[config.mk]
export PLATFORM = ihp-sg13g2
export DESIGN_NAME = demux_1x8_ctrl
export DESIGN_NICKNAME = d
export VERILOG_FILES = /design/src/rtl/demux_1x8_ctrl_pkg.sv /design/src/rtl/demux_1x8_ctrl_demux.sv /design/src/rtl/demux_1x8_ctrl.sv
export SDC_FILE = /design/constraint.sdc
export NUM_CORES = 1
export LEC_CHECK = 0
export ABC_AREA = 0
export BUFFER_PORTS_ARGS = -buffer_cell sg13g2_buf_2
export CAP_MARGIN = 0
export CORE_AREA = 18 18 81 84
export DETAILED_ROUTE_END_ITERATION = 12
export DIE_AREA = 0 0 99 102
export PLACE_DENSITY = 0.69
export REMOVE_ABC_BUFFERS = 1
export SLEW_MARGIN = 20
export SYNTH_ARGS = -nofsm -noshare
export SYNTH_HDL_FRONTEND = slang
export SYNTH_SLANG_ARGS = --single-unit
[constraint.sdc]
create_clock -name clk -period 1.8 [get_ports clk]
set_input_delay 0.18 -clock clk [delete_from_list [all_inputs] [get_ports clk]]
set_output_delay 0.18 -clock clk [all_outputs]
set_load 0.01 [all_outputs]
[src/rtl/demux_1x8_ctrl_pkg.sv]
// Shared constants, FSM state type and wait-counter sizing for the 1-to-8 routing controller.
package demux_1x8_ctrl_pkg;

  localparam int N_DEST = 8;
  localparam int DEST_W = 3;

  typedef enum logic {
    IDLE = 1'b0,
    SEND = 1'b1
  } state_t;

  // The counter must be able to hold the value TIMEOUT itself.
  function automatic int cnt_width(input int timeout);
    return $clog2(timeout + 1);
  endfunction

endpackage

[src/rtl/demux_1x8_ctrl_demux.sv]
// Combinational 1-to-8 demultiplexer: routes 'in' to the output addressed by 's', all others low.
module demux_1x8
  import demux_1x8_ctrl_pkg::*;
(
  input  logic              in,
  input  logic [DEST_W-1:0] s,
  output logic              y0,
  output logic              y1,
  output logic              y2,
  output logic              y3,
  output logic              y4,
  output logic              y5,
  output logic              y6,
  output logic              y7
);

  assign y0 = in && (s == 3'd0);
  assign y1 = in && (s == 3'd1);
  assign y2 = in && (s == 3'd2);
  assign y3 = in && (s == 3'd3);
  assign y4 = in && (s == 3'd4);
  assign y5 = in && (s == 3'd5);
  assign y6 = in && (s == 3'd6);
  assign y7 = in && (s == 3'd7);

endmodule

[src/rtl/demux_1x8_ctrl.sv]
// Valid/ready routing controller: registers one item + destination, presents it one-hot until taken.
// out_valid 1 cycle after accept; optional hold timeout via DEMUX_1X8_CTRL_TIMEOUT_EN.
module demux_1x8_ctrl
  import demux_1x8_ctrl_pkg::*;
#(
  parameter int DATA_W  = 8,
  parameter int TIMEOUT = 15
) (
  input  logic              clk,
  input  logic              rst_n,
  input  logic              in_valid,
  output logic              in_ready,
  input  logic [DATA_W-1:0] in_data,
  input  logic [DEST_W-1:0] in_dest,
  output logic [N_DEST-1:0] out_valid,
  input  logic [N_DEST-1:0] out_ready,
  output logic [DATA_W-1:0] out_data,
  output logic [DEST_W-1:0] sel,
  output logic              busy,
  output logic              drop
);

  state_t              r_state;
  logic [DATA_W-1:0]   r_data;
  logic [DEST_W-1:0]   r_sel;

  logic w_busy;
  logic w_take;
  logic w_acc;
  logic w_drop;

  assign w_busy   = (r_state == SEND);
  assign w_take   = w_busy && out_ready[r_sel];
  // Ready depends combinationally on the addressed consumer so a transfer and a new accept share a cycle.
  assign in_ready = !w_busy || w_take;
  assign w_acc    = in_valid && in_ready;

  always_ff @(posedge clk or negedge rst_n) begin
    if (!rst_n) begin
      r_state <= IDLE;
      r_data  <= '0;
      r_sel   <= '0;
    end else if (w_acc) begin
      r_state <= SEND;
      r_data  <= in_data;
      r_sel   <= in_dest;
    end else if (w_take || w_drop) begin
      r_state <= IDLE;
    end
  end

`ifdef DEMUX_1X8_CTRL_TIMEOUT_EN
  localparam int CNT_W = cnt_width(TIMEOUT);

  logic [CNT_W-1:0] r_cnt;
  logic             w_stall;

  assign w_stall = w_busy && !out_ready[r_sel];
  // A transfer in the expiry cycle wins, so drop is qualified by the stall.
  assign w_drop  = w_stall && (r_cnt == CNT_W'(TIMEOUT));

  always_ff @(posedge clk or negedge rst_n) begin
    if (!rst_n) begin
      r_cnt <= '0;
    end else if (w_acc) begin
      r_cnt <= '0;
    end else if (w_stall && (r_cnt != CNT_W'(TIMEOUT))) begin
      r_cnt <= r_cnt + CNT_W'(1);
    end
  end
`else
  assign w_drop = 1'b0;
`endif

  assign busy     = w_busy;
  assign drop     = w_drop;
  assign sel      = r_sel;
  assign out_data = r_data;

  demux_1x8 u_demux (
    .in (w_busy),
    .s  (r_sel),
    .y0 (out_valid[0]),
    .y1 (out_valid[1]),
    .y2 (out_valid[2]),
    .y3 (out_valid[3]),
    .y4 (out_valid[4]),
    .y5 (out_valid[5]),
    .y6 (out_valid[6]),
    .y7 (out_valid[7])
  );

endmodule

[ihp-sg13g2_excerpts/config.mk]
# Some lines of ihp-sg13g2/config.mk
# The design's config.mk overrides what is set with ?=.
export DONT_USE_CELLS += \
sg13g2_lgcp_1 \
sg13g2_sighold \
sg13g2_slgcp_1 \
sg13g2_dfrbp_2
export IO_PLACER_V ?= Metal2
export IO_PLACER_H ?= Metal3
export MIN_ROUTING_LAYER    ?= Metal2
export MAX_ROUTING_LAYER    ?= Metal5
[ihp-sg13g2_excerpts/tech.lef]
# Some lines of ihp-sg13g2/lef/sg13g2_tech.lef
LAYER Metal1
  TYPE ROUTING ;
  DIRECTION HORIZONTAL ;
  PITCH 0.42 ;
  WIDTH 0.16 ;
END Metal1
LAYER Metal2
  TYPE ROUTING ;
  DIRECTION VERTICAL ;
  PITCH 0.48 ;
  WIDTH 0.20 ;
END Metal2
LAYER Metal3
  TYPE ROUTING ;
  DIRECTION HORIZONTAL ;
  PITCH 0.42 ;
  WIDTH 0.20 ;
END Metal3
LAYER Metal4
  TYPE ROUTING ;
  DIRECTION VERTICAL ;
  PITCH 0.48 ;
  WIDTH 0.20 ;
END Metal4
LAYER Metal5
  TYPE ROUTING ;
  DIRECTION HORIZONTAL ;
  PITCH 0.42 ;
  WIDTH 0.20 ;
END Metal5
# Some lines of ihp-sg13g2/lef/sg13g2_stdcell.lef
SITE CoreSite
  CLASS CORE ;
  SIZE 0.48 BY 3.78 ;
END CoreSite
[ihp-sg13g2_excerpts/setRC.tcl]
# Some lines of ihp-sg13g2/setRC.tcl
# kohm/um and pF/um, for estimates until the routed wires are extracted.
set_layer_rc -layer Metal2 -resistance 2.53519E-03 -capacitance 1.69121E-04
set_layer_rc -layer Metal3 -resistance 1.54329E-03 -capacitance 1.82832E-04
set_layer_rc -layer Metal4 -resistance 6.31424E-04 -capacitance 1.66454E-04
set_layer_rc -layer Metal5 -resistance 6.84051E-04 -capacitance 8.57431E-05
set_wire_rc -signal -resistance 2.07259E-03 -capacitance 1.73072E-04
set_wire_rc -clock -resistance 2.48603E-03 -capacitance 1.44812E-04
[ihp-sg13g2_excerpts/cells.lib]
/* Parts of the Liberty data used for synthesis and timing (excerpt, values as in the source). It
   holds, for a selection of cell families, the type with the most total area after synthesis of the
   first run. Some cells of the worst setup path after layout of the first run are included. Some of
   that path's arcs have their delay table, with only the index points near the path's slews and
   loads. Of an arc's conditions, only those that set its delay on the path are kept. Everything
   else is left out. */
/* ihp-sg13g2/lib/sg13g2_stdcell_typ_1p20V_25C.lib */
library (sg13g2_stdcell_typ_1p20V_25C) {
  delay_model : table_lookup;
  capacitive_load_unit (1,pf);
  leakage_power_unit : "1pW";
  time_unit : "1ns";
  voltage_unit : "1V";
  nom_temperature : 25;
  nom_voltage : 1.2;
  operating_conditions (sg13g2_stdcell_typ_1p20V_25C) {
    process : 1;
    temperature : 25;
    voltage : 1.2;
  }
  lu_table_template (TIMING_DELAY_7x7ds1) {
    variable_1 : input_net_transition;
    variable_2 : total_output_net_capacitance;
  }
  cell (sg13g2_a21o_1) {
    area : 12.7008;
    cell_leakage_power : 158.296;
    pin (X) {
      direction : "output";
      function : "((A1*A2)+B1)";
    }
    pin (A1) {
      direction : "input";
      capacitance : 0.00271758;
    }
    pin (A2) {
      direction : "input";
      capacitance : 0.00280734;
    }
    pin (B1) {
      direction : "input";
      capacitance : 0.00263163;
    }
  }
  cell (sg13g2_buf_1) {
    area : 7.2576;
    cell_leakage_power : 110.317;
    pin (X) {
      direction : "output";
      function : "A";
      timing () {
        related_pin : "A";
        timing_sense : positive_unate;
        timing_type : combinational;
        cell_rise (TIMING_DELAY_7x7ds1) {
          index_1 ("0.0186, 0.0966, 0.174");
          index_2 ("0.001, 0.0234, 0.039, 0.0648, 0.108");
          values ( \
            "0.0497009, 0.115315, 0.158891, 0.230819, 0.350969", \
            "0.0829743, 0.149228, 0.192875, 0.26469, 0.385024", \
            "0.103788, 0.170779, 0.214343, 0.286279, 0.406452" \
          );
        }
      }
    }
    pin (A) {
      direction : "input";
      capacitance : 0.00226339;
    }
  }
  cell (sg13g2_dfrbpq_1) {
    area : 48.9888;
    cell_leakage_power : 510.516;
    pin (Q) {
      direction : "output";
      function : "IQ";
      timing () {
        related_pin : "CLK";
        timing_sense : non_unate;
        timing_type : rising_edge;
        cell_rise (TIMING_DELAY_7x7ds1) {
          index_1 ("0.0186, 0.0966");
          index_2 ("0.0234, 0.039");
          values ( \
            "0.221556, 0.264872", \
            "0.259702, 0.303134" \
          );
        }
      }
    }
    pin (CLK) {
      direction : "input";
      capacitance : 0.00276968;
    }
    pin (D) {
      direction : "input";
      capacitance : 0.00141962;
    }
    pin (RESET_B) {
      direction : "input";
      capacitance : 0.00508666;
    }
    ff (IQ,IQN) {
      clear : "RESET_B'";
      clocked_on : "CLK";
      next_state : "D";
    }
  }
  cell (sg13g2_mux2_1) {
    area : 18.144;
    cell_leakage_power : 246.339;
    pin (X) {
      direction : "output";
      function : "(!S*A0)+(S*A1)";
      timing () {
        related_pin : "S";
        timing_sense : negative_unate;
        timing_type : combinational;
        when : "(A0 * !A1)";
        cell_fall (TIMING_DELAY_7x7ds1) {
          index_1 ("0.0186, 0.0966, 0.174, 0.3294");
          index_2 ("0.001, 0.0234");
          values ( \
            "0.138607, 0.204684", \
            "0.171992, 0.237997", \
            "0.193266, 0.259153", \
            "0.223782, 0.289763" \
          );
        }
      }
    }
    pin (A0) {
      direction : "input";
      capacitance : 0.00278055;
    }
    pin (A1) {
      direction : "input";
      capacitance : 0.00288461;
    }
    pin (S) {
      direction : "input";
      capacitance : 0.00505031;
    }
  }
  cell (sg13g2_nand2_2) {
    area : 10.8864;
    pin (Y) {
      direction : "output";
      function : "!(A*B)";
      timing () {
        related_pin : "B";
        timing_sense : negative_unate;
        timing_type : combinational;
        cell_rise (TIMING_DELAY_7x7ds1) {
          index_1 ("0.0186, 0.0966");
          index_2 ("0.001, 0.0468, 0.078");
          values ( \
            "0.0246127, 0.0903247, 0.133784", \
            "0.0487727, 0.133504, 0.17829" \
          );
        }
      }
    }
    pin (A) {
      direction : "input";
      capacitance : 0.00559162;
    }
    pin (B) {
      direction : "input";
      capacitance : 0.00571313;
    }
  }
  cell (sg13g2_nor2_2) {
    area : 10.8864;
    pin (Y) {
      direction : "output";
      function : "!(A+B)";
      timing () {
        related_pin : "A";
        timing_sense : negative_unate;
        timing_type : combinational;
        cell_rise (TIMING_DELAY_7x7ds1) {
          index_1 ("0.0186, 0.0966, 0.174");
          index_2 ("0.001, 0.0234");
          values ( \
            "0.0393946, 0.106203", \
            "0.0627281, 0.136898", \
            "0.0745904, 0.16073" \
          );
        }
      }
    }
    pin (A) {
      direction : "input";
      capacitance : 0.00580332;
    }
    pin (B) {
      direction : "input";
      capacitance : 0.00560432;
    }
  }
  cell (sg13g2_nor3_1) {
    area : 9.072;
    cell_leakage_power : 95.0841;
    pin (Y) {
      direction : "output";
      function : "!(A+B+C)";
    }
    pin (A) {
      direction : "input";
      capacitance : 0.00301098;
    }
    pin (B) {
      direction : "input";
      capacitance : 0.00302226;
    }
    pin (C) {
      direction : "input";
      capacitance : 0.00289876;
    }
  }
  cell (sg13g2_nor3_2) {
    area : 16.3296;
    pin (Y) {
      direction : "output";
      function : "!(A+B+C)";
      timing () {
        related_pin : "B";
        timing_sense : negative_unate;
        timing_type : combinational;
        cell_fall (TIMING_DELAY_7x7ds1) {
          index_1 ("0.0186, 0.0966, 0.174");
          index_2 ("0.001, 0.0468");
          values ( \
            "0.0259962, 0.0790378", \
            "0.0530125, 0.125909", \
            "0.0680966, 0.161696" \
          );
        }
      }
    }
    pin (A) {
      direction : "input";
      capacitance : 0.00575969;
    }
    pin (B) {
      direction : "input";
      capacitance : 0.0057518;
    }
    pin (C) {
      direction : "input";
      capacitance : 0.00557185;
    }
  }
}
Word level (Yosys, flattened, before mapping)
Cells that the tools add are included.
{"block": "op_classes", "magnitude_cmp": 1, "n_eq_ne": 7, "muxes": 4, "n_reduce_logical": 14}
{"operator": "$eq A3 B3 Y1 const B", "count": 4}
{"operator": "$logic_and A1 B1 Y1", "count": 10}
{"operator": "$eq A3 B2 Y1 const B", "count": 2}
{"operator": "$lt A3 B4 Y1 const B", "count": 1}
{"operator": "$bmux W1 S3", "count": 1}
{"operator": "$eq A3 B1 Y1 const B", "count": 1}
{"operator": "$logic_not A3 Y1", "count": 1}
{"operator": "$mux W1", "count": 3}
{"operator": "$reduce_bool A2 Y1", "count": 1}
{"operator": "$logic_not A1 Y1", "count": 1}
{"operator": "$logic_or A1 B1 Y1", "count": 1}
{"block": "totals", "register_bits": 12, "in_bits": 22, "out_inout_bits": 22, "wordCells": 29}

Longest topological paths before layout
Gate-level depths: netlist of the first run.
{"block": "depth", "ltp_word": 6, "ltp_mapped": 7}

By module
From an unflattened synthesis of the first run, not the netlist that was laid out.
{"block": "hier_totals", "cells_unflattened": 58, "hier_area_um2": 1161.2}
{"mod": "demux_1x8_ctrl", "n_inst": 1, "cells_each": 45, "area_per_inst_um2": 1041.5}
{"mod": "demux_1x8", "n_inst": 1, "cells_each": 13, "area_per_inst_um2": 119.8}

Least setup slack after synthesis of the first run
OpenSTA, ideal clock, no wires.
{"block": "synth_timing", "path_kind": "register to register", "from": "register r_sel[0] (netlist: sel[0])", "to": "register r_sel[2] (netlist: sel[2])", "setup_ns": 0.122, "arrival_ns": 1.000, "setup_slack_ns": 0.678, "stages_incl_launch_ff": 8, "synth_period_minus_slack_ns": 1.122, "path_cell_list": "dfrbpq_1 > buf_16 > mux2_1 > a21o_1 > a21o_1 > nand2_2 > buf_8 > mux2_1"}
{"block": "synth_via", "elab_chain_cells": 5}
{"element": "from (decl)", "line": "demux_1x8_ctrl.sv:25", "source": "logic [DEST_W-1:0] r_sel;"}
{"element": "from (signal assigned)", "line": "demux_1x8_ctrl.sv:46", "source": "r_sel <= in_dest;"}
{"element": "$bmux W1 S3", "line": "demux_1x8_ctrl.sv:33", "source": "assign w_take = w_busy && out_ready[r_sel];"}
{"element": "$mux W1 (implied by the code)", "line": "demux_1x8_ctrl.sv:33"}
{"element": "$logic_and A1 B1 Y1", "line": "demux_1x8_ctrl.sv:33"}
{"element": "$logic_or A1 B1 Y1", "line": "demux_1x8_ctrl.sv:35", "source": "assign in_ready = !w_busy || w_take;"}
{"element": "$logic_and A1 B1 Y1", "line": "demux_1x8_ctrl.sv:36", "source": "assign w_acc = in_valid && in_ready;"}
No other way between the ends. The select of a mux whose other input is x is not followed.
A chain may end at the register's enable or synchronous reset.

Worst setup path after layout of the first run
{"block": "layout_timing", "from": "register r_sel[0] (netlist: sel[0])", "to": "register r_data[7] (netlist: out_data[7])"}
{"block": "layout_via", "elab_chain_cells": 5}
{"element": "$bmux W1 S3", "line": "demux_1x8_ctrl.sv:33"}
{"element": "$mux W1 (implied by the code)", "line": "demux_1x8_ctrl.sv:33"}
{"element": "$logic_and A1 B1 Y1", "line": "demux_1x8_ctrl.sv:33"}
{"element": "$logic_or A1 B1 Y1", "line": "demux_1x8_ctrl.sv:35"}
{"element": "$logic_and A1 B1 Y1", "line": "demux_1x8_ctrl.sv:36"}
{"element": "to (signal assigned)", "line": "demux_1x8_ctrl.sv:45", "source": "r_data <= in_data;"}
{"element": "to (decl)", "line": "demux_1x8_ctrl.sv:24", "source": "logic [DATA_W-1:0] r_data;"}
No other way between the ends. The select of a mux whose other input is x is not followed.

The excerpt's cells in the synthesized netlist of the first run
{"cell": "dfrbpq_1", "count": 12, "area_um2": 587.9}
{"cell": "mux2_1", "count": 13, "area_um2": 235.9}
{"cell": "buf_1", "count": 9, "area_um2": 65.3}
{"cell": "nor3_1", "count": 7, "area_um2": 63.5}
{"cell": "a21o_1", "count": 2, "area_um2": 25.4}
{"cell": "nor3_2", "count": 1, "area_um2": 16.3}
{"cell": "nand2_2", "count": 1, "area_um2": 10.9}
{"cell": "nor2_2", "count": 1, "area_um2": 10.9}
{"cell": "other types (11)", "count": 19, "area_um2": 214.1}
{"cell": "all cells", "count": 65, "area_um2": 1230.1}

Worst setup path after layout of the first run, arc by arc
Loads are pin plus wire capacitance. Wire resistance can move a delay away from a plain table lookup.
{"block": "layout_path_start", "path_kind": "register to register", "launch_clock_arrival_ns": 0.1606}
{"cell": "dfrbpq_1", "arc": "CLK -> Q", "edge_in_out": "rise -> rise", "wire_delay_in_ns": 0.0000, "input_slew_ns": 0.0643, "output_load_pF": 0.0348, "cell_delay_ns": 0.2752}
{"cell": "buf_1", "arc": "A -> X", "edge_in_out": "rise -> rise", "wire_delay_in_ns": 0.0002, "input_slew_ns": 0.1461, "output_load_pF": 0.0210, "cell_delay_ns": 0.1558}
{"cell": "mux2_1", "arc": "S -> X", "edge_in_out": "rise -> fall", "wire_delay_in_ns": 0.0003, "input_slew_ns": 0.0942, "output_load_pF": 0.0065, "cell_delay_ns": 0.1871}
{"cell": "nor2_2", "arc": "A -> Y", "edge_in_out": "fall -> rise", "wire_delay_in_ns": 0.0000, "input_slew_ns": 0.0434, "output_load_pF": 0.0112, "cell_delay_ns": 0.0782}
{"cell": "nor3_2", "arc": "B -> Y", "edge_in_out": "rise -> fall", "wire_delay_in_ns": 0.0001, "input_slew_ns": 0.0860, "output_load_pF": 0.0150, "cell_delay_ns": 0.0707}
{"cell": "nand2_2", "arc": "B -> Y", "edge_in_out": "fall -> rise", "wire_delay_in_ns": 0.0002, "input_slew_ns": 0.0583, "output_load_pF": 0.0167, "cell_delay_ns": 0.0627}
{"cell": "buf_1", "arc": "A -> X", "edge_in_out": "rise -> rise", "wire_delay_in_ns": 0.0002, "input_slew_ns": 0.0518, "output_load_pF": 0.0537, "cell_delay_ns": 0.2136}
{"cell": "mux2_1", "arc": "S -> X", "edge_in_out": "rise -> fall", "wire_delay_in_ns": 0.0009, "input_slew_ns": 0.2231, "output_load_pF": 0.0038, "cell_delay_ns": 0.2112}
{"block": "layout_path_end", "arrival_ns": 1.4171, "required_ns": 1.8462, "setup_slack_ns": 0.4291}

==> flow_summary.ini, run 1 <==
[yosys]
ys_types = 19
synth_area_leaders = dfrbpq_1, mux2_1, buf_1
avgSynthCellArea_um2 = 18.9
yosysTopAreaCellShare = 0.478
synth_seq_area_share = 0.478
synthCells = 65
yosysWarningCount = 1
yosys_register_bits = 12
synthesis.area_um2 = 1230
synth_top_area_cell = dfrbpq_1

[worst_setup_path]
required_ns = 1.85
worstReg2RegEnd = out_data[7]
reg2reg_from = sel[0]
crit_chain = buf_1, mux2_1, nor2_2, nor3_2, nand2_2, buf_1, mux2_1
rrSetupSlack_ns = 0.43
cp-start-kind = flop
cp_slowest_cell = dfrbpq_1
critical_path_class = reg2reg
cpPeakStageDelay_ns = 0.28
end_kind = flop
path_max_fanout = 8
worstRegToRegCells = 7
arrival_ns = 1.42

[grt]
grt_overflow_total = 0
gr-usage-all-layers = 0.0393
grt_pass1_vias = 630
grt_first_pass_wirelength_mm = 4.15
antenna_found_initial = 0
grt_max_degree = 9

[layout]
final_util = 0.382
layout-drive-gt1-share = 0.485
register_area_um2 = 588
area_delta_synth_final_pct = 24.6
multiInputGateArea_um2 = 484
nNetsFinal = 127
fill_cells = 265
final_area_um2 = 1530
num_antenna_cells = 0

[power]
intPower_uw = 853
comb_power_share = 0.435
p_per_area_nw_per_um2 = 786
p_seq_frac = 0.498
peakVddDrop_uv = 4320
p_sw_frac = 0.292
clkPwrFrac = 0.067
power.leakage_uw = 0.162
power.switching_uw = 352

[routing]
metal4_length_um = 9
routed-wl-metal3_mm = 1.48
drtPass1Iterations = 4
wl_metal2_mm = 1.31
ant_nets = 0
post-route-drc-count = 0
wl_mm = 2.80
avgViaCountPerCell = 5.01
drt_iter0_markers = 58
wl_per_cell_um = 27.1
top_layer = Metal4
vias = 516

[floorplanning]
die_h_um = 102
std_cell_rows = 17
coreArea_um2 = 4010
num_tap_cells = 0
initial_utilization = 0.307
die_w_um = 99
die_area_um2 = 10100
ios = 44

[sta]
fin_crit_sh = 0.762
fmax_ghz = 0.729
rsz0062_at_grt = no
fin_crit_ns = 1.37
hold_violations = 0
fin_tns_setup_ns = 0
worst_slew_pin_slew_ns = 0.223
maxSlewHeadroom = 0.911
clock_skew_ns = 0.00524
whs_ns = 0.202
fanout_violations = 0
setup_viol = 0
final_max_slew_viol_count = 0

[clocking]
cts_tree = done
cts_hold_buffers = 0
cts_setup_buffers = 0
cts_resized = 0
cts.path.max_buffers = 2
cts_root_buf = buf_2
htreeDepth = 1
cts_made_buffers = 3
clkLatencyLatePin_ns = 0.16
cts_num_sinks = 12
path_clk_slew_ns = 0.06

[hold_path]
holdPathEnd = out_data[4]
min_from = in_data[4]
hold_depth = 2
hold_class = in2reg

[place]
port_buffers = 42
place_area_um2 = 1510
dp_hpwl_mm = 2.50
gp_congestion = 0.561

[run_status]
outcome = completed

[job]
cap_violations = 0
worst max-delay path: cells and delay by family, from the launching register on:
family        cells  cell delay, ns
flops             1            0.28
buf+inv           2            0.37
simple gates      3            0.21
mux               2            0.40
sequential cells by signal, summed over array words and instances (netlist names):
name and flops:
sel 3, busy 1, out_data 8
power groups by stage:
| stage | Clock (uW) | Combinational (uW) | Sequential (uW) |
|---|---|---|---|
| final | 81.1 | 524 | 600 |
| after global routing | 94.2 | 578 | 618 |
| after CTS | 84.7 | 535 | 604 |
| after detailed placement | 0 | 539 | 606 |
| after global placement | 0 | 521 | 605 |
| after floorplan | 0 | 261 | 636 |
per-stage QoR:
step	cells	worst slack (ns)	power [uW]
after detailed placement	100	0.420	1140
after global routing	103	0.293	1290
after floorplan	54	0.657	897
final	103	0.429	1210
after global placement	100	0.497	1130
after CTS	103	0.410	1220
metal layers:
metal | vias to the layer above | global-route usage
Metal1 | 297 | -
Metal2 | 217 | 0.0837
Metal3 | 2 | 0.0740
Metal4 | 0 | 0
Metal5 | - | 0
Yosys cell counts:
cell,n
dfrbpq_1,12
nor3_1,7
nor3_2,1
buf_1,9
buf_8,1
nand3_1,1
a21o_1,2
tielo,1
a22oi_1,1
nand2_1,3
mux2_2,1
nand2b_2,1
inv_1,3
and2_1,1
nor2_2,1
nor2_1,5
buf_16,1
nand2_2,1
mux2_1,13
layout make-up:
type,instances,share of cell area
clock buffers,3,0.0178
tie cells,1,0.00473
repair buffers,46,0.267
inverters,3,0.0107
flip-flops and latches,12,0.383
multi-input cells,38,0.316
kinds of logic (layout without fill, tap and decap cells):
| logic type | Yosys count | in the layout | share of synthesized area |
|---|---|---|---|
| flip-flops | 12 | 12 | 0.478 |
| AND/OR/NAND/NOR | 21 | 21 | 0.156 |
| multiplexers | 14 | 14 | 0.208 |
| other | 1 | 1 | 0.00590 |
| buffers and inverters | 14 | 52 | 0.122 |
| AO/OA/AOI/OAI | 3 | 3 | 0.0295 |
worst max path at each step:
stage                 from          end  slack (ns)  cells past startpoint
finish              sel[0]  out_data[7]        0.43                      7
global route        sel[0]       sel[0]        0.29                      7
CTS                 sel[0]  out_data[7]        0.41                      7
detailed placement  sel[0]  out_data[0]        0.42                      7
global placement    sel[0]  out_data[0]        0.50                      6
floorplan           sel[0]       sel[0]        0.66                      5
layout by cell type, fill, tap and decap left out:
cell type	instances
nand2_2	1
a21o_1	2
inv_1	3
nand3_1	1
mux2_1	13
nand2b_2	1
nor2_2	1
buf_2	45
dfrbpq_1	12
nor3_2	1
nand2_1	3
and2_1	1
mux2_2	1
a22oi_1	1
nor2_1	5
tielo	1
buf_1	4
nor3_1	7
Note: power is estimated with default switching activity, not from simulation.
==> run 2: changes to the inputs <==
- PLACE_DENSITY: 0.69 -> 0.72
- clock period: 1.8 -> 1.13 ns (I/O delays scaled with it)
==> run 2 against run 1 <==
Non-clock buffer count grew 5. Clock skew is 0.0045 ns lower. Utilization grew 1.4 points. First-iteration DRC count is 52% lower. Sequential share of layout area down 1.2 points. Flip-flop and latch count unchanged. Critical path type is now reg2out. Critical endpoint is now in_ready.
==> flow_summary.ini, run 2 (synthesis results as in run 1) <==
[power]
p_seq_frac = 0.487
peakVddDrop_uv = 7430
power.switching_uw = 569
total_power_uw = 1990
clkPwrFrac = 0.066
intPower_uw = 1420
p_sw_frac = 0.286
power.leakage_uw = 0.159
comb_power_share = 0.447
p_per_area_nw_per_um2 = 1250

[place]
dp_hpwl_mm = 2.47
placed_cells = 103
place_area_um2 = 1540
gp_congestion = 0.555
port_buffers = 42

[clocking]
cts_hold_buffers = 0
cts_root_buf = buf_2
htreeDepth = 1
cts_made_buffers = 3
cts_tree = done
clkLatencyLatePin_ns = 0.16
cts.path.max_buffers = 2
path_clk_slew_ns = 0.06
cts_num_sinks = 12

[routing]
drt_iter0_markers = 28
avgViaCountPerCell = 4.97
post-route-drc-count = 0
wl_mm = 2.76
drtPass1Iterations = 4
ant_nets = 0
vias = 537
wl_per_cell_um = 25.6

[layout]
nNetsFinal = 132
area_delta_synth_final_pct = 29.4
largest_reg_flops = 8
final_area_um2 = 1590
mostFrequentLayoutCells = buf_2, mux2_1, dfrbpq_1, nor3_1, buf_1
layout_commonest_cell = buf_2
final_cells = 108
layout-drive-gt1-share = 0.500
num_antenna_cells = 0

[worst_setup_path]
crit_top_cell = a21o_1
path_max_fanout = 4
cpPeakStageDelay_ns = 0.22
critical_path_class = reg2out
required_ns = 1.02
cp_slowest_cell = dfrbpq_2
cp.buffers_inverters = 1
arrival_ns = 0.99
crit_chain = mux2_1, a21o_1, a21o_1, and2_1, buf_2
cpLargestDelayFamily = compound AO/OA/AOI/OAI gates
end_kind = output port
cp-start-kind = flop

[floorplanning]
coreArea_um2 = 4010
die_h_um = 102
num_tap_cells = 0
die_area_um2 = 10100
initial_utilization = 0.307
die_w_um = 99
ios = 44
std_cell_rows = 17

[sta]
clock_skew_ns = 0.000740
fanout_violations = 0
worst_slew_pin_slew_ns = 0.186
rsz0062_at_grt = yes
fin_crit_sh = 0.976
final_max_slew_viol_count = 0
fin_crit_ns = 1.10
maxSlewHeadroom = 0.926
fmax_ghz = 0.907
whs_ns = 0.123
setup_viol = 0
hold_violations = 0

[grt]
grt_first_pass_wirelength_mm = 4.18
gr-usage-all-layers = 0.0387
antenna_found_initial = 0
grt_overflow_total = 0
grt_max_degree = 9
grt_pass1_vias = 612

[hold_path]
hold_class = in2reg

[run_status]
outcome = completed

[job]
cap_violations = 0
## run 2: cell count changes in the layout (fill, tap and decap cells not counted)
| cell | delta |
|---|---|
| dfrbpq_2 | +2 |
| buf_8 | +1 |
| buf_2 | +1 |
| dfrbpq_1 | -2 |
| buf_1 | +3 |
## run 2: per-layer routing
layer	wire length, um	vias up	global-route usage
Metal2	1450	229	0.0936
Metal5	0	-	0
Metal1	-	305	-
Metal3	1300	3	0.0639
Metal4	6	0	0
## run 2: power by group through the flow
stage	Sequential, uW	Combinational [uW]	Clock [uW]
after floorplan	1010	416	0
after global placement	962	877	0
after detailed placement	971	892	0
after CTS	967	892	134
after global routing	991	974	150
final	967	889	131
## run 2: tightest hold or removal path: cells and delay by family
family / cells / cell delay (ns)
buf+inv: 2 / 0.11
simple gates: 1 / 0.04
## run 2: path summary, 6_finish.rpt
kind,cells after the start,startpoint,slack (ns),to
worst min register to register,1,out_data[5],0.32,out_data[5]
worst min-delay path,3,in_valid,0.12,busy
worst max register to register,6,sel[0],0.07,out_data[6]
max in group asynchronous,2,rst_n,0.71,sel[1]
worst max-delay path,5,sel[0],0.03,in_ready
min in group asynchronous,1,rst_n,0.18,out_data[1]
## run 2: per-stage QoR
| stage | setup TNS [ns] | setup WS, ns | utilization |
|---|---|---|---|
| 2_1_floorplan | -0.119 | -0.0130 | - |
| 3_3_place_gp | 0 | 0.0606 | 0.385 |
| 3_5_place_dp | 0 | 0.0145 | 0.385 |
| 4_1_cts | 0 | 0.0108 | 0.392 |
| 5_1_grt | -0.0456 | -0.0428 | 0.397 |
| 6_report | 0 | 0.0275 | 0.397 |
## run 2: layout make-up
type,count,area (um2)
fillers,259,2420
tie cells,1,7.26
inverters,3,16.3
flip-flops and latches,12,591
repair buffers,51,464
clock buffers,3,27.2
multi-input cells,38,484
## run 2: timing repair
item,4_1_cts,5_1_grt
resized for setup,1,2
endpoints found under the setup margin,1,9
setup buffers,0,2
